File: src/rtl/uart_rx_param_if.sv
// Ready/valid receive-character channel between the UART receiver and its consumer.
interface uart_rx_param_if #(
  parameter int DataBits = 8
);
  logic [DataBits-1:0] DataOut;
  logic                DataOutValid;
  logic                DataOutReady;
  logic                ParityErrorOut;
  logic                FrameErrorOut;

  modport master (
    output DataOut, DataOutValid, ParityErrorOut, FrameErrorOut,
    input  DataOutReady
  );

  modport slave (
    input  DataOut, DataOutValid, ParityErrorOut, FrameErrorOut,
    output DataOutReady
  );
endinterface

File: src/rtl/uart_rx_param.sv
// Parametrised UART receiver: 2-flop synchroniser, 3-sample majority vote,
// parity/framing checks and a first-word-fall-through receive FIFO.
//
// state     | meaning
// IDLE      | line idle, waiting for SSync low
// START     | validating start bit (false start returns to IDLE)
// DATA      | shifting in DataBits bits, LSB first
// PARITY    | checking the parity bit
// STOP      | checking StopBits stop bits, push at last resolve point
// WAIT_HIGH | framing error seen, wait for the line to return high
module uart_rx_param #(
  parameter int ClockFreq = 100_000_000,
  parameter int BaudRate  = 115_200,
  parameter int DataBits  = 8,
  parameter int Parity    = 0,
  parameter int StopBits  = 1,
  parameter int FifoDepth = 4
) (
  input  logic             Clock,
  input  logic             Reset,
  input  logic             SIn,
  uart_rx_param_if.master  rx,
  output logic             Overrun,
  input  logic             OverrunClear
);

  localparam int SymbolEdgeTime = ClockFreq / BaudRate;
  localparam int SampleTime     = SymbolEdgeTime / 2;
  localparam int CntW           = $clog2(SymbolEdgeTime);
  localparam int AddrW          = $clog2(FifoDepth);
  localparam int EntryW         = DataBits + 2;

  localparam logic [CntW-1:0] CntEdge = CntW'(SymbolEdgeTime - 1);
  localparam logic [CntW-1:0] CntS0   = CntW'(SampleTime - 1);
  localparam logic [CntW-1:0] CntS1   = CntW'(SampleTime);
  localparam logic [CntW-1:0] CntS2   = CntW'(SampleTime + 1);

  localparam logic [2:0] IDLE      = 3'd0;
  localparam logic [2:0] START     = 3'd1;
  localparam logic [2:0] DATA      = 3'd2;
  localparam logic [2:0] PARITY    = 3'd3;
  localparam logic [2:0] STOP      = 3'd4;
  localparam logic [2:0] WAIT_HIGH = 3'd5;

  logic                s_meta, s_sync;
  logic [2:0]          state;
  logic [CntW-1:0]     clk_cnt;
  logic [1:0]          samples;
  logic [3:0]          bit_cnt;
  logic                stop_cnt;
  logic [DataBits-1:0] shreg;
  logic                pe, fe;
  logic                voted, at_edge, resolve, last_stop;
  logic                push, pop, push_ok, full, empty;
  logic [EntryW-1:0]   push_entry, head;
  logic [EntryW-1:0]   mem [FifoDepth];
  logic [AddrW-1:0]    wptr, rptr;
  logic [AddrW:0]      count;

  // Synchroniser resets to idle-high so reset release never looks like a start bit.
  always_ff @(posedge Clock) begin
    if (Reset) begin
      s_meta <= 1'b1;
      s_sync <= 1'b1;
    end else begin
      s_meta <= SIn;
      s_sync <= s_meta;
    end
  end

  assign at_edge   = (clk_cnt == CntEdge);
  assign resolve   = (clk_cnt == CntS2);
  assign voted     = (samples[0] & samples[1]) | (samples[0] & s_sync) | (samples[1] & s_sync);
  assign last_stop = (stop_cnt == 1'(StopBits - 1));
  assign push      = (state == STOP) && resolve && last_stop;
  assign push_entry = {pe, fe | ~voted, shreg};

  always_ff @(posedge Clock) begin
    if (Reset) begin
      state    <= IDLE;
      clk_cnt  <= '0;
      samples  <= '0;
      bit_cnt  <= '0;
      stop_cnt <= 1'b0;
      shreg    <= '0;
      pe       <= 1'b0;
      fe       <= 1'b0;
    end else begin
      if (state == IDLE || state == WAIT_HIGH || at_edge) clk_cnt <= '0;
      else clk_cnt <= clk_cnt + 1'b1;
      if (clk_cnt == CntS0) samples[0] <= s_sync;
      if (clk_cnt == CntS1) samples[1] <= s_sync;

      case (state)
        IDLE: begin
          if (!s_sync) begin
            state    <= START;
            bit_cnt  <= '0;
            stop_cnt <= 1'b0;
            pe       <= 1'b0;
            fe       <= 1'b0;
          end
        end
        START: begin
          if (resolve && voted) state <= IDLE;
          else if (at_edge) state <= DATA;
        end
        DATA: begin
          if (resolve) begin
            shreg   <= {voted, shreg[DataBits-1:1]};
            bit_cnt <= bit_cnt + 1'b1;
          end
          if (at_edge && bit_cnt == 4'(DataBits)) state <= (Parity != 0) ? PARITY : STOP;
        end
        PARITY: begin
          // Odd mode flags an even total of ones, even mode flags an odd total.
          if (resolve) pe <= (Parity == 1) ? ~(^shreg ^ voted) : (^shreg ^ voted);
          if (at_edge) state <= STOP;
        end
        STOP: begin
          if (resolve) begin
            if (!voted) fe <= 1'b1;
            if (last_stop) state <= (fe | ~voted) ? WAIT_HIGH : IDLE;
            else stop_cnt <= stop_cnt + 1'b1;
          end
        end
        WAIT_HIGH: begin
          if (s_sync) state <= IDLE;
        end
        default: state <= IDLE;
      endcase
    end
  end

  assign empty   = (count == '0);
  assign full    = (count == (AddrW+1)'(FifoDepth));
  assign pop     = !empty && rx.DataOutReady;
  assign push_ok = push && (!full || pop);

  always_ff @(posedge Clock) begin
    if (push_ok) mem[wptr] <= push_entry;
  end

  always_ff @(posedge Clock) begin
    if (Reset) begin
      wptr    <= '0;
      rptr    <= '0;
      count   <= '0;
      Overrun <= 1'b0;
    end else begin
      if (push_ok) wptr <= wptr + 1'b1;
      if (pop) rptr <= rptr + 1'b1;
      case ({push_ok, pop})
        2'b10:   count <= count + 1'b1;
        2'b01:   count <= count - 1'b1;
        default: count <= count;
      endcase
      if (push && full && !pop) Overrun <= 1'b1;
      else if (OverrunClear) Overrun <= 1'b0;
    end
  end

  assign head              = mem[rptr];
  assign rx.DataOut        = head[DataBits-1:0];
  assign rx.DataOutValid   = !empty;
  assign rx.ParityErrorOut = !empty && head[EntryW-1];
  assign rx.FrameErrorOut  = !empty && head[DataBits];

endmodule

File: src/flat_wrapper.sv
// flat-port wrapper written by rule: the top's interface ports become plain ports
module uart_rx_param_flat 
#(
  parameter int ClockFreq = 100_000_000,
  parameter int BaudRate  = 115_200,
  parameter int DataBits  = 8,
  parameter int Parity    = 0,
  parameter int StopBits  = 1,
  parameter int FifoDepth = 4
)
  (Clock, Reset, SIn, Overrun, OverrunClear, rx_DataOut, rx_DataOutValid, rx_ParityErrorOut, rx_FrameErrorOut, rx_DataOutReady);
  uart_rx_param_if #(.DataBits(DataBits)) rx_i ();
  input  logic Clock;
  input  logic Reset;
  input  logic SIn;
  output logic Overrun;
  input  logic OverrunClear;
  output wire logic [$bits(rx_i.DataOut)-1:0] rx_DataOut;
  output wire logic [$bits(rx_i.DataOutValid)-1:0] rx_DataOutValid;
  output wire logic [$bits(rx_i.ParityErrorOut)-1:0] rx_ParityErrorOut;
  output wire logic [$bits(rx_i.FrameErrorOut)-1:0] rx_FrameErrorOut;
  input wire logic [$bits(rx_i.DataOutReady)-1:0] rx_DataOutReady;
  assign rx_DataOut = rx_i.DataOut;
  assign rx_DataOutValid = rx_i.DataOutValid;
  assign rx_ParityErrorOut = rx_i.ParityErrorOut;
  assign rx_FrameErrorOut = rx_i.FrameErrorOut;
  assign rx_i.DataOutReady = rx_DataOutReady;
  uart_rx_param #(.ClockFreq(ClockFreq), .BaudRate(BaudRate), .DataBits(DataBits), .Parity(Parity), .StopBits(StopBits), .FifoDepth(FifoDepth)) u_core (.Clock(Clock), .Reset(Reset), .SIn(SIn), .rx(rx_i), .Overrun(Overrun), .OverrunClear(OverrunClear));
endmodule
File: config.mk
export PLATFORM = asap7
export DESIGN_NAME = uart_rx_param_flat
export DESIGN_NICKNAME = d
export VERILOG_FILES = /design/src/rtl/uart_rx_param_if.sv /design/src/rtl/uart_rx_param.sv /design/src/flat_wrapper.sv
export SDC_FILE = /design/constraint.sdc
export NUM_CORES = 1
export LEC_CHECK = 0
export BUFFER_PORTS_ARGS = -buffer_cell BUFx2_ASAP7_75t_R
export CELL_PAD_IN_SITES_DETAIL_PLACEMENT = 1
export CELL_PAD_IN_SITES_GLOBAL_PLACEMENT = 2
export CORE_ASPECT_RATIO = 1.1
export CORE_UTILIZATION = 44
export CORNER = BC
export DETAILED_ROUTE_END_ITERATION = 10
export GPL_TIMING_DRIVEN = 1
export PLACE_DENSITY = 0.85
export SETUP_SLACK_MARGIN = 40.0
export SLEW_MARGIN = 20
export SYNTH_ARGS = -nofsm -noshare
export SYNTH_HDL_FRONTEND = slang
export SYNTH_SLANG_ARGS = --single-unit
File: constraint.sdc
# times in ps, capacitances in fF
create_clock -name Clock -period 350 [get_ports Clock]
set_input_delay 70 -clock Clock [delete_from_list [all_inputs] [get_ports Clock]]
set_output_delay 70 -clock Clock [all_outputs]
set_load 0.5 [all_outputs]
==> run summary, run 1 <==
## Run status
* **run status** finished, final reports clean

## STA
* **final sum of negative setup slack** 0 ps
* **actual transition at the worst max-transition pin** 97.0 ps
* **setup repair after global routing missed its margin** no
* **Achievable Freq** 3590 MHz
* **final clock period utilization by the worst path** 0.797
* **hold violation total from the final report** 0
* **headroom to the max-slew limit** 0.697
* **number of slew-limit violations in the final report** 0
* **Final setup viols** 0
* **worst-case clock skew** 3.25 ps
* **minimum clock period after layout** 279 ps
* **worst hold-check slack** 30.9 ps

## Yosys
* **number of instances in the synthesized netlist** 464
* **distinct cell type count of the synthesized netlist** 34
* **proportion of synthesized chip area in sequential cells** 0.398
* **register bit total from synthesis** 81
* **share of synthesized flip-flops with an asynchronous set or reset** 0
* **average instance area after synthesis** 0.128 sq um
* **netlist area before placement** 59.3 sq um
* **total number of yosys warnings** 1
* **Net Count, Synth** 469
* **Post-synth top flop** DFFHQNx1

## Clocking
* **clk buf depth** 2
* **CTS sink cnt** 81
* **CTS H-tree lvls** 3
* **# resized after CTS** 0
* **Clk Latency, worst-skew pair** 47 ps
* **post-CTS setup buffer count** 0
* **Clk pin slew, worst setup/hold paths** 20 ps
* **clock root buffer** BUFx4
* **clock tree from TritonCTS** built
* **total clock buffers created by CTS** 9
* **hold_buf cts** 0

## Die
* **DIE WIDTH** 13.1 microns
* **die height** 14.2 microns
* **starting utilization of the core area** 0.453
* **I/O pin count** 17
* **number of placement rows** 44
* **Core Area** 131 sq um
* **Total Die Area** 185 sq um

## Critical path
* **number of buffer and inverter instances along the worst setup path** 2
* **data arrival at the endpoint of the critical path** 209 ps
* **Critical Path Sink Type** primary output
* **critical path's top delay family** buffers and inverters
* **CP max FO** 40
* **WS Path Type** register to primary output
* **sort of element at the start of the critical path** register
* **slowest stage cell, crit path** BUFx3
* **worst endpoint required time** 280 ps
* **worst path cell trace** BUFx3 > NAND2x1 > OA211x2 > AO21x1 > BUFx2
* **CP peak stage delay** 41 ps

## Route
* **routed vias/inst** 6.59
* **count of unresolved DRC violations after routing** 0
* **number of nets with antenna violations after routing** 0
* **via count** 3665
* **wire length per cell** 1.78 microns
* **number of search-and-repair iterations in the first detailed-routing pass** 2
* **drt first-iter violations** 109
* **wire length reported by the detailed router** 990 microns

## Pwr
* **Combinational Power Share** 0.164
* **switching power** 0.199 mW
* **Clk pwr share** 0.324
* **switching fraction of total power** 0.268
* **share of total power in sequential cells** 0.512
* **overall power after layout** 0.742 mW
* **Static Leak** 42.8 nW
* **PwrDens** 11800 nW/um^2
* **Internal Power** 0.543 mW
* **maximum VDD drop** 0.00426 V

## Worst hold path
* **hold crit path type** register to register

## GRT
* **global-route wire length before repair** 1680 microns
* **Tot GR Track Use** 0.0702
* **pin count of the biggest net entering global routing** 41
* **global-route congestion overflow total** 0
* **number of global-route vias before repair** 3639

## Layout
* **share of layout cells above drive strength 1** 0.329
* **final core area utilization** 0.478
* **area added between synthesis and finish** 5.61%
* **net count reported at finish** 468
* **diode insertion count for antenna repair** 0

## Placement
* **quantity of I/O buffers inserted on ports** 16
* **placed wire-length estimate** 725 microns
* **GPL Wtd Cong** 0.513

## Flow run
* **number of max-cap violations** 0

-- area by class of cell --
cell class	count	area [sq um]
flip-flops and latches	81	23.6
inverters	52	2.27
repair buffers	20	1.52
fillers	886	68.2
clock inverters	3	0.248
clock buffers	13	1.57
well taps	88	2.57
multi-input cells	299	30.8
-- routing by layer --
metal  share of wire  up-vias  wire length, microns  GRT usage
M7                 0        -                     0          0
M6                 0        0                     0          0
M5             0.018        0                    18     0.0184
M4             0.041       22                    41     0.0171
M3              0.51       81                   501      0.145
M2              0.43     2021                   429      0.159
M1                 -     1541                     -          -
-- path summary, 6_finish.rpt --
| kind | from | to | slack, ps | cells past startpoint |
|---|---|---|---|---|
| max | register | rx_DataOut[1] | 71 | 5 |
| min | u_core.s_meta | u_core.s_sync | 31 | 1 |
| min reg2reg | u_core.s_meta | u_core.s_sync | 31 | 1 |
| max reg2reg | u_core.clk_cnt[2] | u_core.mem[2][4] | 99 | 6 |
-- placed cells by master (no fill, tap or decap), types with 4 or more instances in the layout --
master,Yosys,layout
BUFx3,2,4
AO21x1,18,18
OR2x2,8,8
DFFHQNx1,81,81
AOI21x1,25,25
AND3x1,21,21
AND4x1,9,9
NOR2x1,14,14
XNOR2x2,10,10
NAND2x1,64,64
OA21x2,31,31
INVx1,52,52
AND2x2,21,21
BUFx2,27,17
BUFx4,0,9
AND2x4,6,6
OR4x1,6,6
OA211x2,27,27
OR3x1,14,14
-- kinds of logic after synthesis --
family	count (synthesis)	share of synthesized area
AOI/OAI and AO/OA	111	0.211
xor gates and xnor gates	13	0.0352
adders and majority gates	1	0.00221
buffers and inverters	84	0.0819
DFF	81	0.398
and+or+nand+nor	174	0.272
-- flip-flops by register name, summed over array words and instances (netlist names), named ones only --
signal / count
u_core.Overrun: 1
u_core.fe: 1
u_core.s_meta: 1
u_core.clk_cnt: 10
u_core.state: 3
u_core.s_sync: 1
u_core.count: 3
u_core.mem: 40
u_core.samples: 2
u_core.bit_cnt: 4
u_core.shreg: 8
u_core.pe: 1
u_core.wptr: 2
u_core.rptr: 2
-- power groups by stage --
| stage | Clock (mW) | Combinational [mW] | Sequential (mW) |
|---|---|---|---|
| after global routing | 0.254 | 0.128 | 0.380 |
| after global placement | 0 | 0.122 | 0.394 |
| final | 0.241 | 0.122 | 0.380 |
| after CTS | 0.244 | 0.123 | 0.380 |
| after floorplan | 0 | 0.115 | 0.385 |
| after detailed placement | 0 | 0.123 | 0.394 |
-- Yosys cell counts (all sizes together) (2+ instances only) --
master | instances | area [sq um]
INV | 52 | 2.27
XOR2 | 3 | 0.481
OR4 | 9 | 0.962
OR5 | 2 | 0.233
AO21 | 18 | 1.57
OAI21 | 3 | 0.350
AND2 | 27 | 2.71
OR2 | 8 | 0.700
AOI21 | 25 | 2.92
AND4 | 9 | 0.919
DFFHQN | 81 | 23.6
OR3 | 18 | 1.66
XNOR2 | 10 | 1.60
OA21 | 31 | 3.16
AND3 | 21 | 1.84
OA211 | 27 | 3.15
OA31 | 2 | 0.437
NAND2 | 65 | 5.74
BUF | 32 | 2.58
NOR2 | 14 | 1.22
-- metrics by stage --
| stage | area [sq um] | std cells | setup WS, ps |
|---|---|---|---|
| after CTS | 62.6 | 556 | 73.1 |
| after global placement | 60.8 | 540 | 103 |
| after global routing | 62.6 | 556 | 63.7 |
| after detailed placement | 60.8 | 540 | 101 |
| after floorplan | 59.3 | 464 | 118 |
| final | 62.6 | 556 | 71.2 |
Note: power is estimated with default switching activity, not from simulation.
==> inputs of run 2 (changes only) <==
--- a/config.mk
+++ b/config.mk
@@ -5,15 +5,16 @@
 export SDC_FILE = /design/constraint.sdc
 export NUM_CORES = 1
 export LEC_CHECK = 0
+export ABC_AREA = 1
 export BUFFER_PORTS_ARGS = -buffer_cell BUFx2_ASAP7_75t_R
 export CELL_PAD_IN_SITES_DETAIL_PLACEMENT = 1
 export CELL_PAD_IN_SITES_GLOBAL_PLACEMENT = 2
 export CORE_ASPECT_RATIO = 1.1
-export CORE_UTILIZATION = 44
+export CORE_UTILIZATION = 42
 export CORNER = BC
 export DETAILED_ROUTE_END_ITERATION = 10
 export GPL_TIMING_DRIVEN = 1
-export PLACE_DENSITY = 0.85
+export PLACE_DENSITY = 0.81
 export SETUP_SLACK_MARGIN = 40.0
 export SLEW_MARGIN = 20
 export SYNTH_ARGS = -nofsm -noshare
==> constraint.sdc (replaced) <==
# times in ps, capacitances in fF
create_clock -name Clock -period 290 [get_ports Clock]
set_input_delay 58 -clock Clock [delete_from_list [all_inputs] [get_ports Clock]]
set_output_delay 58 -clock Clock [all_outputs]
set_load 0.5 [all_outputs]
==> run summary, run 2 <==
## Run status
* **run status** finished, final reports clean

## Pwr
* **PwrDens** 12100 nW/um^2
* **Static Leak** 43.6 nW
* **overall power after layout** 0.777 mW
* **maximum VDD drop** 0.00331 V

## Yosys
* **netlist area before placement** 61.4 sq um
* **share of synthesized flip-flops with an asynchronous set or reset** 0
* **total number of yosys warnings** 1
* **average instance area after synthesis** 0.130 sq um
* **Net Count, Synth** 477
* **proportion of synthesized chip area in sequential cells** 0.385
* **Post-synth top flop** DFFHQNx1
* **number of instances in the synthesized netlist** 472
* **most area-hungry cell type in the Yosys netlist** DFFHQNx1
* **top cells by area, synth** DFFHQNx1 (38%), AO21x1 (12%), OAI21x1 (8.6%)
* **register bit total from synthesis** 81
* **top cells by count, synth** AO21x1 (87), DFFHQNx1 (81), INVx1 (48), OAI21x1 (45), NAND2x1 (36)
* **cell with the most instances after synthesis** AO21x1
* **distinct cell type count of the synthesized netlist** 33
* **Synth top area share** 0.385

## Critical path
* **CP max FO** 20
* **critical path's top delay family** flip-flops
* **sort of element at the start of the critical path** register
* **worst endpoint required time** 232 ps
* **data arrival at the endpoint of the critical path** 182 ps
* **WS Path Type** register to primary output
* **slowest stage cell, crit path** DFFHQNx1
* **CP peak stage delay** 48 ps
* **worst path cell trace** INVx3 > AO21x1 > AO21x1 > NAND2x1 > BUFx2
* **number of buffer and inverter instances along the worst setup path** 2
* **most repeated library cell on the critical path** AO21x1
* **Critical Path Sink Type** primary output

## Clocking
* **CTS sink cnt** 81
* **clk buf depth** 2
* **clock root buffer** BUFx4
* **Clk Latency, worst-skew pair** 48 ps
* **CTS H-tree lvls** 3
* **total clock buffers created by CTS** 9
* **Clk pin slew, worst setup/hold paths** 18 ps
* **clock tree from TritonCTS** built

## Route
* **wire length the detailed router placed on M2** 428 microns
* **number of nets with antenna violations after routing** 0
* **number of search-and-repair iterations in the first detailed-routing pass** 4
* **drt first-iter violations** 92
* **length of routed M3 wiring** 596 microns
* **via count** 3726
* **routed vias/inst** 6.47
* **wire length per cell** 1.90 microns
* **wire length reported by the detailed router** 1090 microns
* **Detail Route M4 WL** 38 microns
* **count of unresolved DRC violations after routing** 0

## GRT
* **pin count of the biggest net entering global routing** 22
* **Tot GR Track Use** 0.0725
* **global-route wire length before repair** 1800 microns
* **number of global-route vias before repair** 3842
* **global-route congestion overflow total** 0

## Die
* **I/O pin count** 17
* **number of placement rows** 46
* **DIE WIDTH** 13.5 microns
* **die height** 14.7 microns
* **Core Area** 142 sq um
* **Total Die Area** 199 sq um
* **starting utilization of the core area** 0.432

## STA
* **minimum clock period after layout** 240 ps
* **final sum of negative setup slack** 0 ps
* **setup slack of the critical path after layout** 49.8 ps
* **Final setup viols** 0
* **Achievable Freq** 4160 MHz
* **final clock period utilization by the worst path** 0.828
* **number of slew-limit violations in the final report** 0
* **setup repair after global routing missed its margin** no
* **actual transition at the worst max-transition pin** 121 ps
* **worst hold-check slack** 22.8 ps
* **headroom to the max-slew limit** 0.623
* **worst-case clock skew** 3.45 ps
* **hold violation total from the final report** 0

## Placement
* **GPL Wtd Cong** 0.504
* **quantity of I/O buffers inserted on ports** 16
* **placed wire-length estimate** 795 microns
* **worst slack, placed** 37.4 ps

## Layout
* **net count reported at finish** 485
* **commonest non-fill, non-tap cells in the layout** AO21x1 (87), DFFHQNx1 (80), INVx1 (46), OAI21x1 (45), NAND2x1 (36)
* **number of flip-flops under the largest register name** 40
* **final core area utilization** 0.450
* **diode insertion count for antenna repair** 0
* **area added between synthesis and finish** 4.25%
* **final-layout fill cell count** 932
* **most frequent standard cell in the layout excluding fill and tap cells** AO21x1
* **largest reg by FF count** u_core.mem
* **share of layout cells above drive strength 1** 0.238
* **largest registers** u_core.mem: 40 flops, u_core.clk_cnt: 10 flops, u_core.shreg: 8 flops

## Worst hold path
* **hold crit path type** input pin to register

## Flow run
* **number of max-cap violations** 0

run 2: power by group:
| group | total [mW] | internal, mW | switching, mW | leakage (nW) |
|---|---|---|---|---|
| registers | 0.439 | 0.431 | 0.00883 | 11.7 |
| logic | 0.0995 | 0.0353 | 0.0642 | 31.0 |
| clock network | 0.238 | 0.0927 | 0.145 | 0.962 |
run 2: logic make-up (layout without fill, tap and decap cells):
kind of cell / Yosys count / after routing / share of synthesized area
AO/OA/AOI/OAI: 181 / 181 / 0.298
AND/OR/NAND/NOR: 115 / 115 / 0.189
buffers and inverters: 87 / 99 / 0.107
flip-flops: 81 / 81 / 0.385
XOR/XNOR: 7 / 7 / 0.0183
adder cells (fa/ha/maj): 1 / 1 / 0.00214
run 2: per-layer routing:
metal,track usage,vias up,part of all wire
M1,-,1567,-
M5,0.0265,0,0.026
M3,0.163,66,0.55
M6,0,0,0
M4,0.0161,24,0.035
M2,0.143,2069,0.39
M7,0,-,0
run 2: final timing paths:
path	slack, ps	from	end	cells past startpoint
worst max-delay path	50	register	rx_DataOut[7]	5
worst min-delay path	23	SIn	u_core.s_meta	2
worst max register to register	55	u_core.clk_cnt[2]	u_core.mem[3][7]	9
worst min register to register	31	u_core.s_meta	u_core.s_sync	1
run 2: cell type report:
| class | count | area (sq um) | area share |
|---|---|---|---|
| Clock buffer | 12 | 1.14 | 0.0178 |
| Clock inverter | 3 | 0.219 | 0.00342 |
| Inverter | 56 | 2.70 | 0.0422 |
| Multi-Input combinational cell | 304 | 31.2 | 0.487 |
| Sequential cell | 81 | 23.6 | 0.369 |
| Tap cell | 92 | 2.68 | 0.0419 |
| Timing Repair Buffer | 28 | 2.45 | 0.0383 |
run 2: through the flow:
| stage | instance area, sq um | instances |
|---|---|---|
| 2_1_floorplan | 61.4 | 472 |
| 3_3_place_gp | 61.8 | 555 |
| 3_5_place_dp | 61.8 | 555 |
| 4_1_cts | 63.6 | 573 |
| 5_1_grt | 64.0 | 576 |
| 6_report | 64.0 | 576 |
run 2: repair_timing:
item / 4_1_cts / 5_1_grt
hold buffers: 0 / 0
setup buffers: 3 / 3
pin swaps: 2 / 1
setup endpoints to repair: 12 / 7
resized for setup: 3 / 5
run 2: worst register-to-register path, stage delays in order (launching register included):
cell	delay (ps)
DFFHQNx1	48
NAND2x1	22
NOR2x2	15
NAND2x2	17
NOR3x2	18
NAND2x2	20
NOR2x2	21
BUFx3	29
AO21x1	25
OAI21x1	6
==> inputs of run 3 (changes only) <==
--- a/config.mk
+++ b/config.mk
@@ -5,16 +5,16 @@
 export SDC_FILE = /design/constraint.sdc
 export NUM_CORES = 1
 export LEC_CHECK = 0
-export ABC_AREA = 1
+export ABC_AREA = 0
 export BUFFER_PORTS_ARGS = -buffer_cell BUFx2_ASAP7_75t_R
 export CELL_PAD_IN_SITES_DETAIL_PLACEMENT = 1
 export CELL_PAD_IN_SITES_GLOBAL_PLACEMENT = 2
 export CORE_ASPECT_RATIO = 1.1
-export CORE_UTILIZATION = 42
+export CORE_UTILIZATION = 37
 export CORNER = BC
 export DETAILED_ROUTE_END_ITERATION = 10
 export GPL_TIMING_DRIVEN = 1
-export PLACE_DENSITY = 0.81
+export PLACE_DENSITY = 0.76
 export SETUP_SLACK_MARGIN = 40.0
 export SLEW_MARGIN = 20
 export SYNTH_ARGS = -nofsm -noshare
==> constraint.sdc (replaced) <==
# times in ps, capacitances in fF
create_clock -name Clock -period 195 [get_ports Clock]
set_input_delay 39 -clock Clock [delete_from_list [all_inputs] [get_ports Clock]]
set_output_delay 39 -clock Clock [all_outputs]
set_load 0.5 [all_outputs]
==> run summary, run 3 (same netlist as run 1, synthesis figures left out) <==
## Route
* **via count** 4266
* **drt first-iter violations** 75
* **wire length reported by the detailed router** 1270 microns
* **number of search-and-repair iterations in the first detailed-routing pass** 3
* **routed vias/inst** 6.42
* **number of nets with antenna violations after routing** 0
* **wire length per cell** 1.91 microns
* **count of unresolved DRC violations after routing** 0

## Layout
* **diode insertion count for antenna repair** 0
* **commonest non-fill, non-tap cells in the layout** DFFHQNx1 (77), BUFx3 (77), NAND2x1 (57), INVx1 (45), OA21x2 (32)
* **final-layout fill cell count** 1041
* **final core area utilization** 0.485
* **number of standard cells in the layout, taps in and fillers out** 664
* **number of flip-flops under the largest register name** 40
* **largest reg by FF count** u_core.mem
* **largest registers** u_core.mem: 40 flops, u_core.clk_cnt: 10 flops, u_core.shreg: 8 flops
* **area added between synthesis and finish** 27.6%
* **net count reported at finish** 568
* **share of layout cells above drive strength 1** 0.489

## STA
* **setup slack of the critical path after layout** -33.1 ps
* **Achievable Freq** 4380 MHz
* **actual transition at the worst max-transition pin** 54.5 ps
* **headroom to the max-slew limit** 0.830
* **hold violation total from the final report** 0
* **minimum clock period after layout** 228 ps
* **setup repair after global routing missed its margin** yes
* **final sum of negative setup slack** -718 ps
* **Final setup viols** 62
* **worst-case clock skew** 3.04 ps
* **final clock period utilization by the worst path** 1.17
* **number of slew-limit violations in the final report** 0

## GRT
* **number of global-route vias before repair** 4306
* **global-route wire length before repair** 2050 microns
* **pin count of the biggest net entering global routing** 25
* **Tot GR Track Use** 0.0753
* **global-route congestion overflow total** 0

## Critical path
* **WS Path Type** register to primary output
* **worst endpoint required time** 156 ps
* **Critical Path Sink Type** primary output
* **sort of element at the start of the critical path** register
* **CP max FO** 12
* **data arrival at the endpoint of the critical path** 189 ps

## Die
* **die height** 15.3 microns
* **I/O pin count** 17
* **starting utilization of the core area** 0.380
* **number of placement rows** 48
* **Core Area** 156 sq um
* **DIE WIDTH** 14.1 microns
* **Total Die Area** 215 sq um

## Clocking
* **CTS H-tree lvls** 3
* **Clk pin slew, worst setup/hold paths** 19 ps
* **total clock buffers created by CTS** 9
* **clk buf depth** 2
* **CTS sink cnt** 81
* **Clk Latency, worst-skew pair** 48 ps
* **clock tree from TritonCTS** built
* **clock root buffer** BUFx4

## Placement
* **quantity of I/O buffers inserted on ports** 16
* **placed wire-length estimate** 828 microns
* **Post-Place Cells** 608
* **GPL Wtd Cong** 0.535
* **worst slack, placed** -21.5 ps

## Run status
* **violated checks** setup timing
* **run status** finished with violations

## Pwr
* **Static Leak** 62.0 nW
* **PwrDens** 20500 nW/um^2
* **maximum VDD drop** 0.00444 V

## Worst hold path
* **hold crit path type** input pin to register

## Flow run
* **number of max-cap violations** 0

run 3: worst paths after layout:
path	from	endpoint	slack (ps)	cells after the start
hold reg to reg	u_core.s_meta	u_core.s_sync	31	1
hold / removal	Reset	u_core.s_sync	5	3
setup reg to reg	u_core.clk_cnt[2]	u_core.mem[1][9]	-15	6
setup / recovery	register	rx_FrameErrorOut	-33	4
run 3: repair_timing:
item	CTS	global route
setup buffers	21	9
hold buffers	0	1
cloned	8	1
endpoints found under the setup margin	89	90
pin swaps	45	25
resized for setup	48	13
endpoints found under the hold margin	0	1
run 3: routing by layer:
layer / vias up / GRT usage / wire (microns)
M1: 1749 / - / -
M2: 2383 / 0.152 / 509
M3: 113 / 0.172 / 689
M4: 21 / 0.0148 / 46
M5: 0 / 0.0222 / 23
M6: 0 / 0 / 0
M7: - / 0 / 0
run 3: cell type report:
| type | count | area [sq um] | share of cell area |
|---|---|---|---|
| flip-flops and latches | 81 | 23.7 | 0.313 |
| well taps | 96 | 2.80 | 0.0370 |
| repair buffers | 116 | 11.5 | 0.152 |
| clock inverters | 1 | 0.102 | 0.00135 |
| clock buffers | 15 | 2.25 | 0.0297 |
| inverters | 52 | 2.39 | 0.0316 |
| multi-input cells | 303 | 33.0 | 0.436 |
run 3: power breakdown:
group          internal [mW]  switching (mW)  leakage [nW]
clock network          0.304           0.229          2.04
registers              0.653          0.0114          12.7
logic                  0.196           0.157          47.2
total                   1.15           0.398          62.0
run 3: worst max-delay path: stages (launching register included):
cell,delay (ps)
DFFHQNx2,56
BUFx3,27
OA211x2,26
OA21x2,17
BUFx2,13
run 3: through the flow:
stage | instance area, sq um | hold WS [ps] | power [mW]
final | 75.7 | 4.90 | 1.55
after global routing | 75.7 | 3.81 | 1.59
after CTS | 74.2 | 1.21 | 1.55
after detailed placement | 67.4 | 30.9 | 0.996
after global placement | 67.4 | 30.6 | 0.992
after floorplan | 60.6 | 30.4 | 0.911
